--- config.mk ---
export PLATFORM = ihp-sg13g2
export DESIGN_NAME = mix_columns_seq
export DESIGN_NICKNAME = d
export VERILOG_FILES = /design/src/rtl/mix_columns_seq.sv
export SDC_FILE = /design/constraint.sdc
export NUM_CORES = 1
export LEC_CHECK = 0
export ABC_AREA = 1
export BUFFER_PORTS_ARGS = -buffer_cell sg13g2_buf_2
export CAP_MARGIN = 40
export CORE_UTILIZATION = 45
export DETAILED_ROUTE_END_ITERATION = 10
export PLACE_DENSITY = 0.73
export SETUP_SLACK_MARGIN = 0.15
export SLEW_MARGIN = 20
export SYNTH_ARGS = -nofsm -noshare
export SYNTH_HDL_FRONTEND = slang
export SYNTH_SLANG_ARGS = --single-unit
--- constraint.sdc ---
create_clock -name clk -period 1.4 [get_ports clk]
set_input_delay 0.28 -clock clk [delete_from_list [all_inputs] [get_ports clk]]
set_output_delay 0.28 -clock clk [all_outputs]
set_load 0.02 [all_outputs]
--- src/rtl/mix_columns_seq.sv ---
// mix_columns_seq: column-serial AES MixColumns engine.
// Accepts one 128-bit state per valid/ready handshake and mixes one
// 32-bit column per clock using xtime logic only (no tables). A bypass
// bit latched at accept passes the state through unmixed with the same
// four-cycle latency. The result appears on a valid/ready output port.
module mix_columns_seq (
  input  logic         clk,
  input  logic         rst,
  input  logic         in_valid,
  output logic         in_ready,
  input  logic [127:0] state_in,
  input  logic         bypass_in,
  output logic         out_valid,
  input  logic         out_ready,
  output logic [127:0] state_out
);

  typedef enum logic [1:0] {
    IDLE = 2'd0,
    BUSY = 2'd1,
    DONE = 2'd2
  } fsm_t;

  fsm_t         fsm;
  fsm_t         fsm_nxt;
  logic [1:0]   col_cnt;
  logic [127:0] work;
  logic [127:0] result;
  logic [127:0] result_nxt;
  logic         bypass;
  logic [31:0]  col_in;
  logic [31:0]  col_out;

  // Multiply by x in GF(2^8), reducing by the AES polynomial.
  function automatic logic [7:0] xtime(input logic [7:0] x);
    return {x[6:0], 1'b0} ^ (x[7] ? 8'h1b : 8'h00);
  endfunction

  // Multiply one column by the fixed MixColumns matrix {2,3,1,1} circulant.
  function automatic logic [31:0] mix_col(input logic [31:0] a);
    logic [7:0] a0, a1, a2, a3;
    logic [7:0] x0, x1, x2, x3;
    a0 = a[31:24];
    a1 = a[23:16];
    a2 = a[15:8];
    a3 = a[7:0];
    x0 = xtime(a0);
    x1 = xtime(a1);
    x2 = xtime(a2);
    x3 = xtime(a3);
    return {x0 ^ (x1 ^ a1) ^ a2 ^ a3,
            a0 ^ x1 ^ (x2 ^ a2) ^ a3,
            a0 ^ a1 ^ x2 ^ (x3 ^ a3),
            (x0 ^ a0) ^ a1 ^ a2 ^ x3};
  endfunction

  // Next-state logic and handshake outputs.
  // NOTE: every signal driven here gets a default first so no latch is inferred.
  always_comb begin
    fsm_nxt  = fsm;
    in_ready = 1'b0;
    case (fsm)
      IDLE: begin
        in_ready = ~rst;
        if (in_valid) fsm_nxt = BUSY;
      end
      BUSY: begin
        if (col_cnt == 2'd3) fsm_nxt = DONE;
      end
      DONE: begin
        if (out_ready) fsm_nxt = IDLE;
      end
      default: fsm_nxt = IDLE;
    endcase
  end

  // Select the current column, mix it (or pass it through) and merge it
  // into a copy of the result register.
  always_comb begin
    col_in = 32'h0;
    case (col_cnt)
      2'd0: col_in = work[127:96];
      2'd1: col_in = work[95:64];
      2'd2: col_in = work[63:32];
      2'd3: col_in = work[31:0];
      default: col_in = 32'h0;
    endcase

    col_out = bypass ? col_in : mix_col(col_in);

    result_nxt = result;
    case (col_cnt)
      2'd0: result_nxt[127:96] = col_out;
      2'd1: result_nxt[95:64]  = col_out;
      2'd2: result_nxt[63:32]  = col_out;
      2'd3: result_nxt[31:0]   = col_out;
      default: result_nxt = result;
    endcase
  end

  // FSM state register.
  // NOTE: clocked state uses non-blocking assignments so every register
  // samples pre-edge values regardless of statement order.
  always_ff @(posedge clk) begin
    if (rst) fsm <= IDLE;
    else     fsm <= fsm_nxt;
  end

  // Datapath: capture on accept, one column per BUSY cycle, publish the
  // complete result only on the last column so state_out never shows
  // partially mixed data.
  always_ff @(posedge clk) begin
    if (rst) begin
      work      <= 128'h0;
      result    <= 128'h0;
      bypass    <= 1'b0;
      col_cnt   <= 2'd0;
      state_out <= 128'h0;
      out_valid <= 1'b0;
    end else begin
      case (fsm)
        IDLE: begin
          if (in_valid) begin
            work    <= state_in;
            bypass  <= bypass_in;
            col_cnt <= 2'd0;
          end
        end
        BUSY: begin
          result  <= result_nxt;
          col_cnt <= col_cnt + 2'd1;
          if (col_cnt == 2'd3) begin
            state_out <= result_nxt;
            out_valid <= 1'b1;
          end
        end
        DONE: begin
          if (out_ready) out_valid <= 1'b0;
        end
        default: out_valid <= 1'b0;
      endcase
    end
  end

endmodule

======== Yosys cells after proc, flatten, opt, wreduce, memory -nomap -nowiden ========
Index checks and enable logic that the tools add are counted.
storage, ports and cells
  flip-flop bits (word level) ............. 390
  input port bits ......................... 133
operators by class
  $add $sub $neg .......................... 1
  eq/ne operators ......................... 8
  multiplexer cells ....................... 20
  bitwise gates (word level) .............. 22
  reduce and logical (&&, ||, !) cells .... 8
operators by type and width
  operator                                             number
  two-way mux 32 bit                                   5
  case mux 32 bit (4 select lines)                     1
  XOR 8 bit                                            16
  XOR 8 x 5 -> 8 bit                                   4
  two-way mux 5 bit                                    4
  two-way mux 2 bit                                    4
  equality test 2 bit, second input constant           3
  != test 2 bit, second input constant                 3
  case mux 2 bit (3 select lines)                      1
  AND reduction 2 bit                                  3
  AND reduction 3 bit                                  2
  equality test 2 x 1 -> 1 bit, second input constant  2
  zero test 2 bit                                      2
  case mux 2 bit (2 select lines)                      1
  two-way mux 1 bit                                    3
  case mux 1 bit (3 select lines)                      1
  adder 2 x 1 -> 2 bit, second input constant          1
  inverter 1 bit                                       2
  nonzero test 2 bit                                   1

======== Longest topological paths before layout ========
Gate-level depths: netlist of the first run.
  depth in word-level cells ............... 10
  mapped depth ............................ 19
  gate-level depth less buffers ........... 16

======== Worst setup path before layout of the first run ========
No wires, ideal clock.
  path kind ............................... flip-flop to flip-flop
  start ................................... register col_cnt[1]
  end ..................................... register state_out[97]
  library setup time ...................... 0.129 ns
  arrival ................................. 1.358 ns
  required time ........................... 1.271 ns
  slack ................................... -0.087 ns
  cell stages (with the launch flop) ...... 19
  period minus slack after synthesis ...... 1.487 ns
  path through ............................ dfrbpq_1 -> buf_16 -> buf_16 -> nand2_2 -> buf_8 -> buf_8 -> nor2_2 -> nor2_1 -> nand2_1 -> buf_4 -> nand2_1 -> nand2_2 -> xnor2_1 -> nand2_1 -> nand3_1 -> buf_4 -> nand3_1 -> nand2_2 -> a21oi_2
on the way
  word-level cells in the longest chain between the ends .. 10
  elaborated cells on any way between the ends .. 16
  those cells by class .................... eq/ne: 3; mux: 5; bitwise: 6; reduce/logical: 2
RTL lines
  what                                         RTL line  RTL
  start: declaration                           26        logic [1:0] col_cnt;
  start signal: assignment                     131       col_cnt <= col_cnt + 2'd1;
  equality test 2 bit (tied with other cells)  81, 132
  case mux 32 bit (4 select lines)             81        case (col_cnt)
  two-way mux 5 bit                            36        return {x[6:0], 1'b0} ^ (x[7] ? 8'h1b : 8'h00);
  XOR 8 x 5 -> 8 bit                           36
  XOR 8 bit (4 in a row)                       54        (x0 ^ a0) ^ a1 ^ a2 ^ x3};
  two-way mux 32 bit                           89        col_out = bypass ? col_in : mix_col(col_in);
  two-way mux 32 bit                           92        case (col_cnt)
  end signal: assignment                       133       state_out <= result_nxt;
  end: declaration                             15        output logic [127:0] state_out
Several ways; a longest one is shown, not always the timed one.
A chain may end at the register's enable or synchronous reset.

======== Final worst setup path of the first run ========
  start ................................... register col_cnt[0]
  end ..................................... register state_out[1]
on the way
  word-level cells in the longest chain between the ends .. 10
  elaborated cells on any way between the ends .. 16
  those cells by class .................... eq/ne: 3; mux: 5; bitwise: 6; reduce/logical: 2
RTL lines
  what                                         RTL line
  equality test 2 bit (tied with other cells)  81, 92, 132
  case mux 32 bit (4 select lines)             81
  two-way mux 5 bit                            36
  XOR 8 x 5 -> 8 bit                           36
  XOR 8 bit (4 in a row)                       54
  two-way mux 32 bit                           89
  two-way mux 32 bit                           92
Several ways; a longest one is shown, not always the timed one.

==> results of run 1 <==
worst paths after layout:
kind	start	end	slack, ps	depth (start not counted)
worst max-delay path	col_cnt[0]	state_out[1]	-430	16
worst min-delay path	rst	fsm[1]	200	2
worst max register to register	col_cnt[0]	state_out[1]	-430	16
worst min register to register	work[44]	work[44]	290	2
routing by layer:
layer   vias to the layer above  GRT usage (%)  wire, um
Metal1                    10700              -         -
Metal3                      771           18.3     43100
Metal2                     9604           28.9     51000
Metal5                        -              0        82
Metal4                       12          0.685      5570
per-stage QoR:
step	hold slack [ps]	setup slack [ps]	power, mW	area (um^2)	util [%]
floorplan	266	-53.8	18.4	41700	-
global placement	278	-484	20.0	46500	54.4
detailed placement	282	-525	20.1	46600	54.5
CTS	152	-377	29.6	51000	59.6
global route	154	-539	30.8	51500	60.2
finish	204	-425	29.8	51500	60.2
registers in the layout, indices dropped and copies added (netlist names):
signal / count
result: 96
col_cnt: 2
out_valid: 1
work: 128
state_out: 128
bypass: 1
fsm: 2
power groups by stage:
stage               Clock (mW)  Sequential (mW)  Combinational [mW]
floorplan                    0             14.8                3.63
global placement             0             14.9                5.10
detailed placement           0             14.9                5.24
CTS                       9.07             14.8                5.70
global route              9.43             14.8                6.49
finish                    9.02             14.8                5.98
repair_timing:
item	4_1_cts	5_1_grt
pin swaps	141	72
setup endpoints to repair	351	318
setup buffers	85	19
gates resized for setup	227	70
final cells by class:
| type | count | area (um^2) |
|---|---|---|
| Timing Repair Buffer | 936 | 9390 |
| Tie cell | 358 | 2600 |
| Sequential cell | 358 | 17500 |
| Inverter | 177 | 1060 |
| Clock inverter | 1 | 7.26 |
| Fill cell | 4470 | 34000 |
| Clock buffer | 57 | 2590 |
| Multi-Input combinational cell | 1839 | 18300 |
cells in the final DEF (no fill, tap or decap), types with 16 or more instances in the layout:
| master | count |
|---|---|
| a21oi_1 | 163 |
| a21oi_2 | 161 |
| and3_1 | 16 |
| buf_1 | 439 |
| buf_16 | 67 |
| buf_2 | 371 |
| buf_4 | 39 |
| buf_8 | 77 |
| dfrbpq_1 | 356 |
| inv_1 | 163 |
| nand2_1 | 207 |
| nand2_2 | 347 |
| nand2b_1 | 96 |
| nand3_1 | 210 |
| nor2_1 | 93 |
| nor2_2 | 83 |
| o21ai_1 | 357 |
| tiehi | 358 |
| xnor2_1 | 60 |
critical path: stages, from the launching register on:
cell	delay, ps
dfrbpq_2	230
nor2_2	170
buf_1	120
nand2_1	50
nand2_1	70
nor2_2	70
buf_2	100
buf_2	100
nand2_1	50
nand2_2	80
xnor2_1	100
nand2_1	40
nand3_1	160
buf_2	140
buf_1	70
and3_2	100
nor2_1	50
kinds of logic after synthesis:
kind of cell	count (synthesis)
XOR/XNOR	61
other	1
AND/OR/NAND/NOR	1097
flip-flops	358
buffers and inverters	391
AO/OA/AOI/OAI	681
==> results.toml, run 1 <==
[route]
drtIter0Drc = 1499
routed_wl_mm = 99.7
ant_nets = 0
wire_per_inst_um = 26.8
drcViolationCount = 0
first_pass_iters = 5
viasPerCell = 5.67
vias = 21100

[critical_path]
cp_max_fo = 7
path_class = "flip-flop to flip-flop"
critPathLaunchType = "flip-flop"
end_kind = "flip-flop"
cp_data_arrival_time_ps = 1980
critPathRequiredTime_ps = 1560

[yosys]
synth.largest_area_cell = "dfrbpq_1"
synth_compound_area_share_pct = 17.5
synthSimpleGateAreaFrac_pct = 25.3
synth_comb_area_leader = "simple AND/OR/NAND/NOR gates"
synth.distinct_cells = 29
postSynthCellCount = 2589
synth_xor_area_share_pct = 2.27
ys_ff_latch = 358
ys_seq_area_share_pct = 45.1
yosysWarnings = 1
yosys-top-cells-count = "358 x dfrbpq_1, 357 x o21ai_1, 303 x nand2_1"
ys.flop_type = "dfrbpq_1"
syn_avg_cell_area_um2 = 15.0
syn-cell-area_um2 = 38900
synthMuxAreaShare_pct = 0
synth.most_common_cell = "dfrbpq_1"
synthTopCellsByArea = "dfrbpq_1 45%, o21ai_1 8.3%, nand2_2 7.0%, nand2_1 5.6%, nand3_1 4.9%"
yosysTopAreaCellShare_pct = 45.1

[pwr]
swShare_pct = 23.3
leakage_nw = 2510
internal-power_mw = 22.9
p_sw_mw = 6.95
p_per_area_nw_per_um2 = 579
ir_drop_mv = 16.0
p_comb_share_pct = 20.1
seqPwrFrac_pct = 49.7
clkPwrFrac_pct = 30.3

[die]
floorplan.tapcells = 0
fp-row-count = 77
dieWidth_um = 329
fp.dieArea_um2 = 108000
pin_count = 263
die_y_um = 329
start_util_pct = 45.5
core_area_um2 = 85500

[layout]
drive_gt1_share_pct = 31.8
area_delta_synth_final_pct = 32.3
fin_cells = 3726
insertedDiodeCount = 0
nets = 3857

[timing]
worst_slack_ps = -425
tightest_slew_ps = 257
setup_viol = 224
fin_tns_setup_ps = -80040
slew_viol_final = 0
max_slew_margin_pct = 89.7
hold_viol_final = 0
finClkSkew_ps = 6.61
rsz0062_at_grt = "yes"
drv_fanout = 0
fin_crit_ps = 1830
max_clock_freq_mhz = 548
finalCritPeriodShare_pct = 130

[global_route]
grt_max_degree = 9
grt_overflow = 0
grt_usage_pct = 11.7
first_global_vias = 20700
antenna_found_initial = 0
grt_pass1_wl_mm = 148

[clocking]
ctsHoldBuffers = 0
cts_tree = "done"
cts_max_level = 3
numCtsBuffers = 54
cts_root_buf = "buf_16"
clock_sinks = 358
cts_buffer_depth = 3
clk_latency_ps = 280
path_clk_slew_ps = 30

[flow_run]
maxCapViolCount = 0

[outcome]
status = "finished with violations"
failed_checks = "negative setup slack"

[placement]
io_buffers = 262
dp_hpwl_mm = 79.9
dp_cells = 3564
gp_routability_congestion = 0.548

[min_path]
min_path_type = "primary input to flip-flop"
No activity file was read; power rests on OpenSTA's default activity.
==> run 2: changes to the inputs <==
--- a/config.mk
+++ b/config.mk
@@ -8,8 +8,10 @@
 export ABC_AREA = 1
 export BUFFER_PORTS_ARGS = -buffer_cell sg13g2_buf_2
 export CAP_MARGIN = 40
+export CORE_ASPECT_RATIO = 0.75
 export CORE_UTILIZATION = 45
 export DETAILED_ROUTE_END_ITERATION = 10
+export GPL_ROUTABILITY_DRIVEN = 0
 export PLACE_DENSITY = 0.73
 export SETUP_SLACK_MARGIN = 0.15
 export SLEW_MARGIN = 20
==> constraint.sdc (replaced) <==
create_clock -name clk -period 1.4 [get_ports clk]
set_input_delay 0.14 -clock clk [delete_from_list [all_inputs] [get_ports clk]]
set_output_delay 0.14 -clock clk [all_outputs]
set_load 0.02 [all_outputs]
==> run 2 against run 1 <==
Against the previous run:
- the run still ends with negative setup slack unresolved
- clock power is 0.9% higher
- non-clock buffer count decreased by 21
- routed wire length grew 0.87%
- sequential share of layout area increased by 0.33 points
- cell count shrank 0.56%
- clock skew is 4.3 ps higher
- critical endpoint is now state_out[63]
- worst hold slack worse by 140 ps
- cell area is 0.96% lower
- flip-flop and latch count did not move
- highest routed layer unchanged
- global-route usage fell by 0.10 points
- sequential power is essentially flat
==> results.toml, run 2 (same netlist as run 1, synthesis figures left out) <==
[pwr]
power.total_mw = 29.7
p_per_area_nw_per_um2 = 582
ir_drop_mv = 32.9
leakage_nw = 2540

[clocking]
clock_sinks = 358
clk_latency_ps = 290
cts_max_level = 3
cts_buffer_depth = 3
numCtsBuffers = 54
path_clk_slew_ps = 30
cts_root_buf = "buf_16"
cts_tree = "done"

[timing]
finalCritPeriodShare_pct = 132
setup_viol = 225
rsz0062_at_grt = "yes"
slew_viol_final = 0
tightest_slew_ps = 248
worst_slack_ps = -442
max_slew_margin_pct = 90.1
finClkSkew_ps = 10.9
drv_fanout = 0
hold_viol_final = 0
max_clock_freq_mhz = 543
fin_crit_ps = 1840

[placement]
dp_cells = 3556
io_buffers = 262
dp_hpwl_mm = 80.0
place_area_um2 = 46700

[critical_path]
slowest_delay_ps = 240
cp_max_fo = 5
end_kind = "flip-flop"
critPathSlowestCell = "dfrbpq_2"
critPathLaunchType = "flip-flop"
cpMostUsedCell = "nand2_2"
rr_worst_depth = 19
path_class = "flip-flop to flip-flop"
reg2reg_to = "state_out[63]"
critPathRequiredTime_ps = 1560
worst-path-buf-inv = 6
crit_family = "simple AND/OR/NAND/NOR gates"
reg2reg_setup_slack_ps = -440
cp_data_arrival_time_ps = 2000
r2r_start = "col_cnt[0]"
crit_path_cell_trace = "nor2_2 -> buf_8 -> buf_8 -> buf_8 -> nand2_2 -> nand2_2 -> nor2_2 -> xnor2_1 -> buf_2 -> inv_4 -> nand2_2 -> nand2_1 -> nand2_1 -> nand3_1 -> buf_4 -> nand3_1 -> nand2_2 -> nor2_2 -> nor2_1"

[route]
vias = 20700
wire_per_inst_um = 27.2
drcViolationCount = 0
routed_wl_mm = 101
drtIter0Drc = 1354
viasPerCell = 5.58
first_pass_iters = 5
ant_nets = 0

[layout]
fill_cells = 4599
fin_cells = 3705
final_common_cell = "buf_1"
nets = 3836
area_delta_synth_final_pct = 31.0
insertedDiodeCount = 0
layout_common_cells = "432 x buf_1, 361 x buf_2, 358 x tiehi, 357 x o21ai_1, 356 x dfrbpq_1"
drive_gt1_share_pct = 29.6
final_design_area_no_fill_um2 = 51000
reg_top3 = "state_out (128), work (128), result (96)"

[min_path]
min_path_type = "primary input to flip-flop"
hold_path_end = "work[48]"
whs_path_depth = 3
hold_start = "state_in[48]"

[global_route]
antenna_found_initial = 0
first_global_vias = 20400
grt_max_degree = 9
grt_overflow = 0
grt_pass1_wl_mm = 148
grt_usage_pct = 11.6

[outcome]
failed_checks = "negative setup slack"
status = "finished with violations"

[die]
pin_count = 263
dieWidth_um = 375
floorplan.tapcells = 0
start_util_pct = 45.4
core_area_um2 = 85800
die_y_um = 290
fp-row-count = 67
fp.dieArea_um2 = 109000

[flow_run]
maxCapViolCount = 0
run 2: changes by cell type in the layout (fill, tap and decap cells not counted), moves of 7 or more:
cell | before | now
a21oi_2 | 161 | 138
nor2_1 | 93 | 103
buf_1 | 439 | 432
nand2_1 | 207 | 241
buf_2 | 371 | 361
a21oi_1 | 163 | 186
nand2_2 | 347 | 313
nor2_2 | 83 | 73
run 2: final cells by class:
cell class / instances / area (um^2) / area share [%]
Clock buffer: 57 / 2590 / 5.07
Clock inverter: 1 / 7.26 / 0.0142
Inverter: 177 / 1040 / 2.05
Timing Repair Buffer: 915 / 9200 / 18.0
Multi-Input combinational cell: 1839 / 18000 / 35.3
Tie cell: 358 / 2600 / 5.10
Sequential cell: 358 / 17500 / 34.4
run 2: worst max-delay path by stage:
stage,from,to,slack [ps],cells past startpoint
after global placement,col_cnt[1],result[32],-510,15
final,col_cnt[0],state_out[63],-440,19
after floorplan,col_cnt[1],result[44],-50,16
after detailed placement,col_cnt[0],state_out[37],-520,16
after CTS,col_cnt[0],state_out[124],-380,15
after global routing,col_cnt[0],state_out[108],-560,17
run 2: what timing repair did:
action	in CTS	in global routing
setup endpoints to repair	226	258
gates resized for setup	96	90
endpoints found under the hold margin	2	0
pin swaps	59	72
hold buffers	1	0
setup buffers	45	45
run 2: per-layer routing:
layer,wire length (um),track usage [%],vias up
Metal1,-,-,10700
Metal2,52500,28.6,9423
Metal3,44100,18.7,576
Metal4,3980,0.171,18
Metal5,85,0,-
run 2: power by group:
group	internal [mW]	switching (mW)	total [mW]
clock network	5.92	3.18	9.10
logic	2.20	3.55	5.75
registers	14.6	0.230	14.8
run 2: worst reg2reg max path, stage by stage, from the launching register on:
cell	delay [ps]
dfrbpq_2	240
nor2_2	60
buf_8	90
buf_8	80
buf_8	70
nand2_2	40
nand2_2	60
nor2_2	120
xnor2_1	140
buf_2	140
inv_4	40
nand2_2	30
nand2_1	50
nand2_1	30
nand3_1	160
buf_4	140
nand3_1	50
nand2_2	80
nor2_2	70
nor2_1	40
run 2: through the flow:
| step | utilization, % | TNS, ps | hold slack [ps] | worst slack [ps] |
|---|---|---|---|---|
| final | 59.4 | -82120 | 61.1 | -442 |
| after global routing | 59.4 | -105600 | 15.1 | -556 |
| after detailed placement | 54.4 | -87450 | 286 | -516 |
| after floorplan | - | -1790 | 193 | -53.8 |
| after global placement | 54.4 | -82110 | 281 | -506 |
| after CTS | 58.5 | -70990 | 11.5 | -376 |
==> run 3: changes to the inputs <==
--- a/config.mk
+++ b/config.mk
@@ -5,14 +5,13 @@
 export SDC_FILE = /design/constraint.sdc
 export NUM_CORES = 1
 export LEC_CHECK = 0
-export ABC_AREA = 1
 export BUFFER_PORTS_ARGS = -buffer_cell sg13g2_buf_2
 export CAP_MARGIN = 40
 export CORE_ASPECT_RATIO = 0.75
 export CORE_UTILIZATION = 45
 export DETAILED_ROUTE_END_ITERATION = 10
 export GPL_ROUTABILITY_DRIVEN = 0
-export PLACE_DENSITY = 0.73
+export PLACE_DENSITY = 0.75
 export SETUP_SLACK_MARGIN = 0.15
 export SLEW_MARGIN = 20
 export SYNTH_ARGS = -nofsm -noshare
==> run 3 against run 2 <==
Against the previous run:
- count of clock-buffer cells in the layout unchanged
- synthesized cell count shrank 35%
- the run still ends with negative setup slack unresolved
- register-to-register slack better by 180 ps
- critical path depth decreased by 10
- clock power fell by 1%
- sequential power barely moved
- non-clock buffer count shrank 332
- sequential share of layout area rose by 8.4 points
- largest power group unchanged
- cell area shrank 20%
- highest routed layer unchanged
- critical endpoint is now result[90]
- total power down 11%
==> results.toml, run 3 <==
[critical_path]
path_class = "flip-flop to flip-flop"
rr_worst_depth = 9
end_kind = "flip-flop"
cp_data_arrival_time_ps = 1810
crit_path_cell_trace = "buf_1 -> buf_8 -> mux4_1 -> xnor2_1 -> buf_1 -> xnor2_1 -> xnor2_1 -> a21oi_2 -> a21oi_2"
reg2reg_setup_slack_ps = -260
slowest_delay_ps = 250
cpMostUsedCell = "xnor2_1"
worst-path-buf-inv = 3
reg2reg_to = "result[90]"
critPathRequiredTime_ps = 1550
critPathSlowestCell = "mux4_1"
crit_family = "XOR/XNOR gates"
cp_max_fo = 5
critPathLaunchType = "flip-flop"
r2r_start = "col_cnt[0]"

[clocking]
clk_latency_ps = 270
clock_sinks = 358
cts_root_buf = "buf_16"
numCtsBuffers = 54
path_clk_slew_ps = 20
cts_max_level = 3
cts_tree = "done"
cts_buffer_depth = 3

[timing]
max_clock_freq_mhz = 602
slew_viol_final = 0
finalCritPeriodShare_pct = 119
max_slew_margin_pct = 89.2
drv_fanout = 0
finClkSkew_ps = 5.62
hold_slack_ps = 40.5
fin_tns_setup_ps = -22230
rsz0062_at_grt = "yes"
worst_slack_ps = -261
tightest_slew_ps = 272
fin_crit_ps = 1660
hold_viol_final = 0
setup_viol = 128

[yosys]
ys_ff_latch = 358
yosysWarnings = 1
postSynthCellCount = 1685
yosys-top-cells-count = "463 x nand2_1, 358 x dfrbpq_1, 357 x a21oi_1"
synthTopCellsByArea = "dfrbpq_1 58%, nand2_1 11%, a21oi_1 11%, xnor2_1 4.9%, mux4_1 4.0%"
syn_avg_cell_area_um2 = 18.0
yosysTopAreaCellShare_pct = 57.7
synth.largest_area_cell = "dfrbpq_1"
ys_seq_area_share_pct = 57.7
synth.distinct_cells = 22
syn-cell-area_um2 = 30400
ys.flop_type = "dfrbpq_1"
synth.most_common_cell = "nand2_1"

[die]
fp.dieArea_um2 = 87100
fp-row-count = 59
core_area_um2 = 66800
dieWidth_um = 335
pin_count = 263
floorplan.tapcells = 0
die_y_um = 260
start_util_pct = 45.5

[layout]
nets = 2667
final_design_area_no_fill_um2 = 41000
fill_cells = 3322
layout_common_cells = "458 x nand2_1, 358 x tiehi, 355 x dfrbpq_1, 323 x buf_2, 273 x a21oi_1"
area_delta_synth_final_pct = 35.1
insertedDiodeCount = 0
final_common_cell = "nand2_1"
reg_top3 = "state_out (128), work (128), result (96)"
drive_gt1_share_pct = 23.6

[global_route]
grt_pass1_wl_mm = 107
grt_usage_pct = 10.5
grt_overflow = 0
first_global_vias = 14700
grt_max_degree = 9
antenna_found_initial = 0

[pwr]
ir_drop_mv = 20.4
leakage_nw = 1910
p_per_area_nw_per_um2 = 643

[route]
viasPerCell = 5.55
routed_wl_mm = 72.3
wire_per_inst_um = 28.5
ant_nets = 0
drcViolationCount = 0
drtIter0Drc = 687
vias = 14100
first_pass_iters = 5

[outcome]
status = "finished with violations"
failed_checks = "negative setup slack"

[placement]
place_area_um2 = 37000
dpl_worst_slack_ps = -266
dp_hpwl_mm = 57.6
io_buffers = 262

[min_path]
min_path_type = "primary input to flip-flop"
hold_path_end = "work[95]"
hold_start = "state_in[95]"
whs_path_depth = 3

[flow_run]
maxCapViolCount = 0
==> run 3: cell types whose count changed after synthesis, sizes merged, moves of 9 or more <==
| cell | previous run | this run |
|---|---|---|
| o21ai | 357 | 131 |
| nand2b | 97 | 0 |
| nand2 | 554 | 463 |
| a21oi | 324 | 386 |
| and2 | 1 | 41 |
| and3 | 30 | 2 |
| buf | 214 | 147 |
| nor2 | 176 | 8 |
| inv | 177 | 5 |
| mux4 | 0 | 32 |
| xnor2 | 60 | 103 |
| nand3 | 210 | 0 |
| nor2b | 9 | 0 |
| nor3 | 18 | 2 |
==> run 3: metal layers <==
metal   vias up  routed length, um  global-route usage [%]
Metal1     7342                  -                       -
Metal2     6457              37700                    25.0
Metal3      262              32900                    17.6
Metal4        7               1640                       0
Metal5        -                 40                       0
==> run 3: worst reg2reg max path: cells and delay by family (launching register included) <==
family          cells  stage delay, ps
compound gates      2             300
flops               1             230
mux                 1             250
xor+xnor            3             440
buf+inv             3             320
==> run 3: worst max path at each step <==
| stage | start | cells past startpoint | to | slack [ps] |
|---|---|---|---|---|
| after floorplan | col_cnt[0] | 8 | state_out[11] | 30 |
| after global placement | col_cnt[0] | 8 | result[123] | -260 |
| after detailed placement | col_cnt[0] | 7 | result[38] | -270 |
| after CTS | col_cnt[0] | 9 | result[121] | -190 |
| after global routing | col_cnt[0] | 9 | result[90] | -310 |
| final | col_cnt[0] | 9 | result[90] | -260 |
==> run 3: timing repair <==
item,CTS,global route
hold buffers,5,1
setup buffers,21,13
resized for setup,69,77
setup endpoints to repair,228,316
hold endpoints to repair,5,1
pin swaps,75,55
==> run 3: cell families (layout without fill, tap and decap cells) <==
kind of cell,count (synthesis),after routing,share of synthesized area [%]
compound gates,517,517,16.0
simple gates,517,517,12.7
flops,358,358,57.7
buf+inv,152,646,4.45
xor+xnor,107,107,5.11
mux,33,33,4.07
other cells,1,358,0.0239
==> run 3: cell type report <==
type | instances | area [um^2] | area share, %
flip-flops and latches | 358 | 17500 | 42.8
multi-input cells | 1174 | 12000 | 29.2
repair buffers | 583 | 6290 | 15.3
tie cells | 358 | 2600 | 6.33
clock buffers | 57 | 2590 | 6.30
inverters | 5 | 29.0 | 0.0707
clock inverters | 1 | 7.26 | 0.0177
==> run 3: power breakdown <==
part	internal, mW	total, mW	switching [mW]
sequential	14.3	14.5	0.150
combinational	1.30	2.95	1.65
clock	5.92	8.98	3.06
==> run 3: stage by stage <==
step                      utilization [%]  cells  power [mW]
final                                61.4   2536        26.4
after global routing                 61.4   2536        27.0
after CTS                            60.4   2522        26.1
after detailed placement             55.5   2438        16.9
after global placement               55.5   2438        16.9
after floorplan                         -   2042        16.0
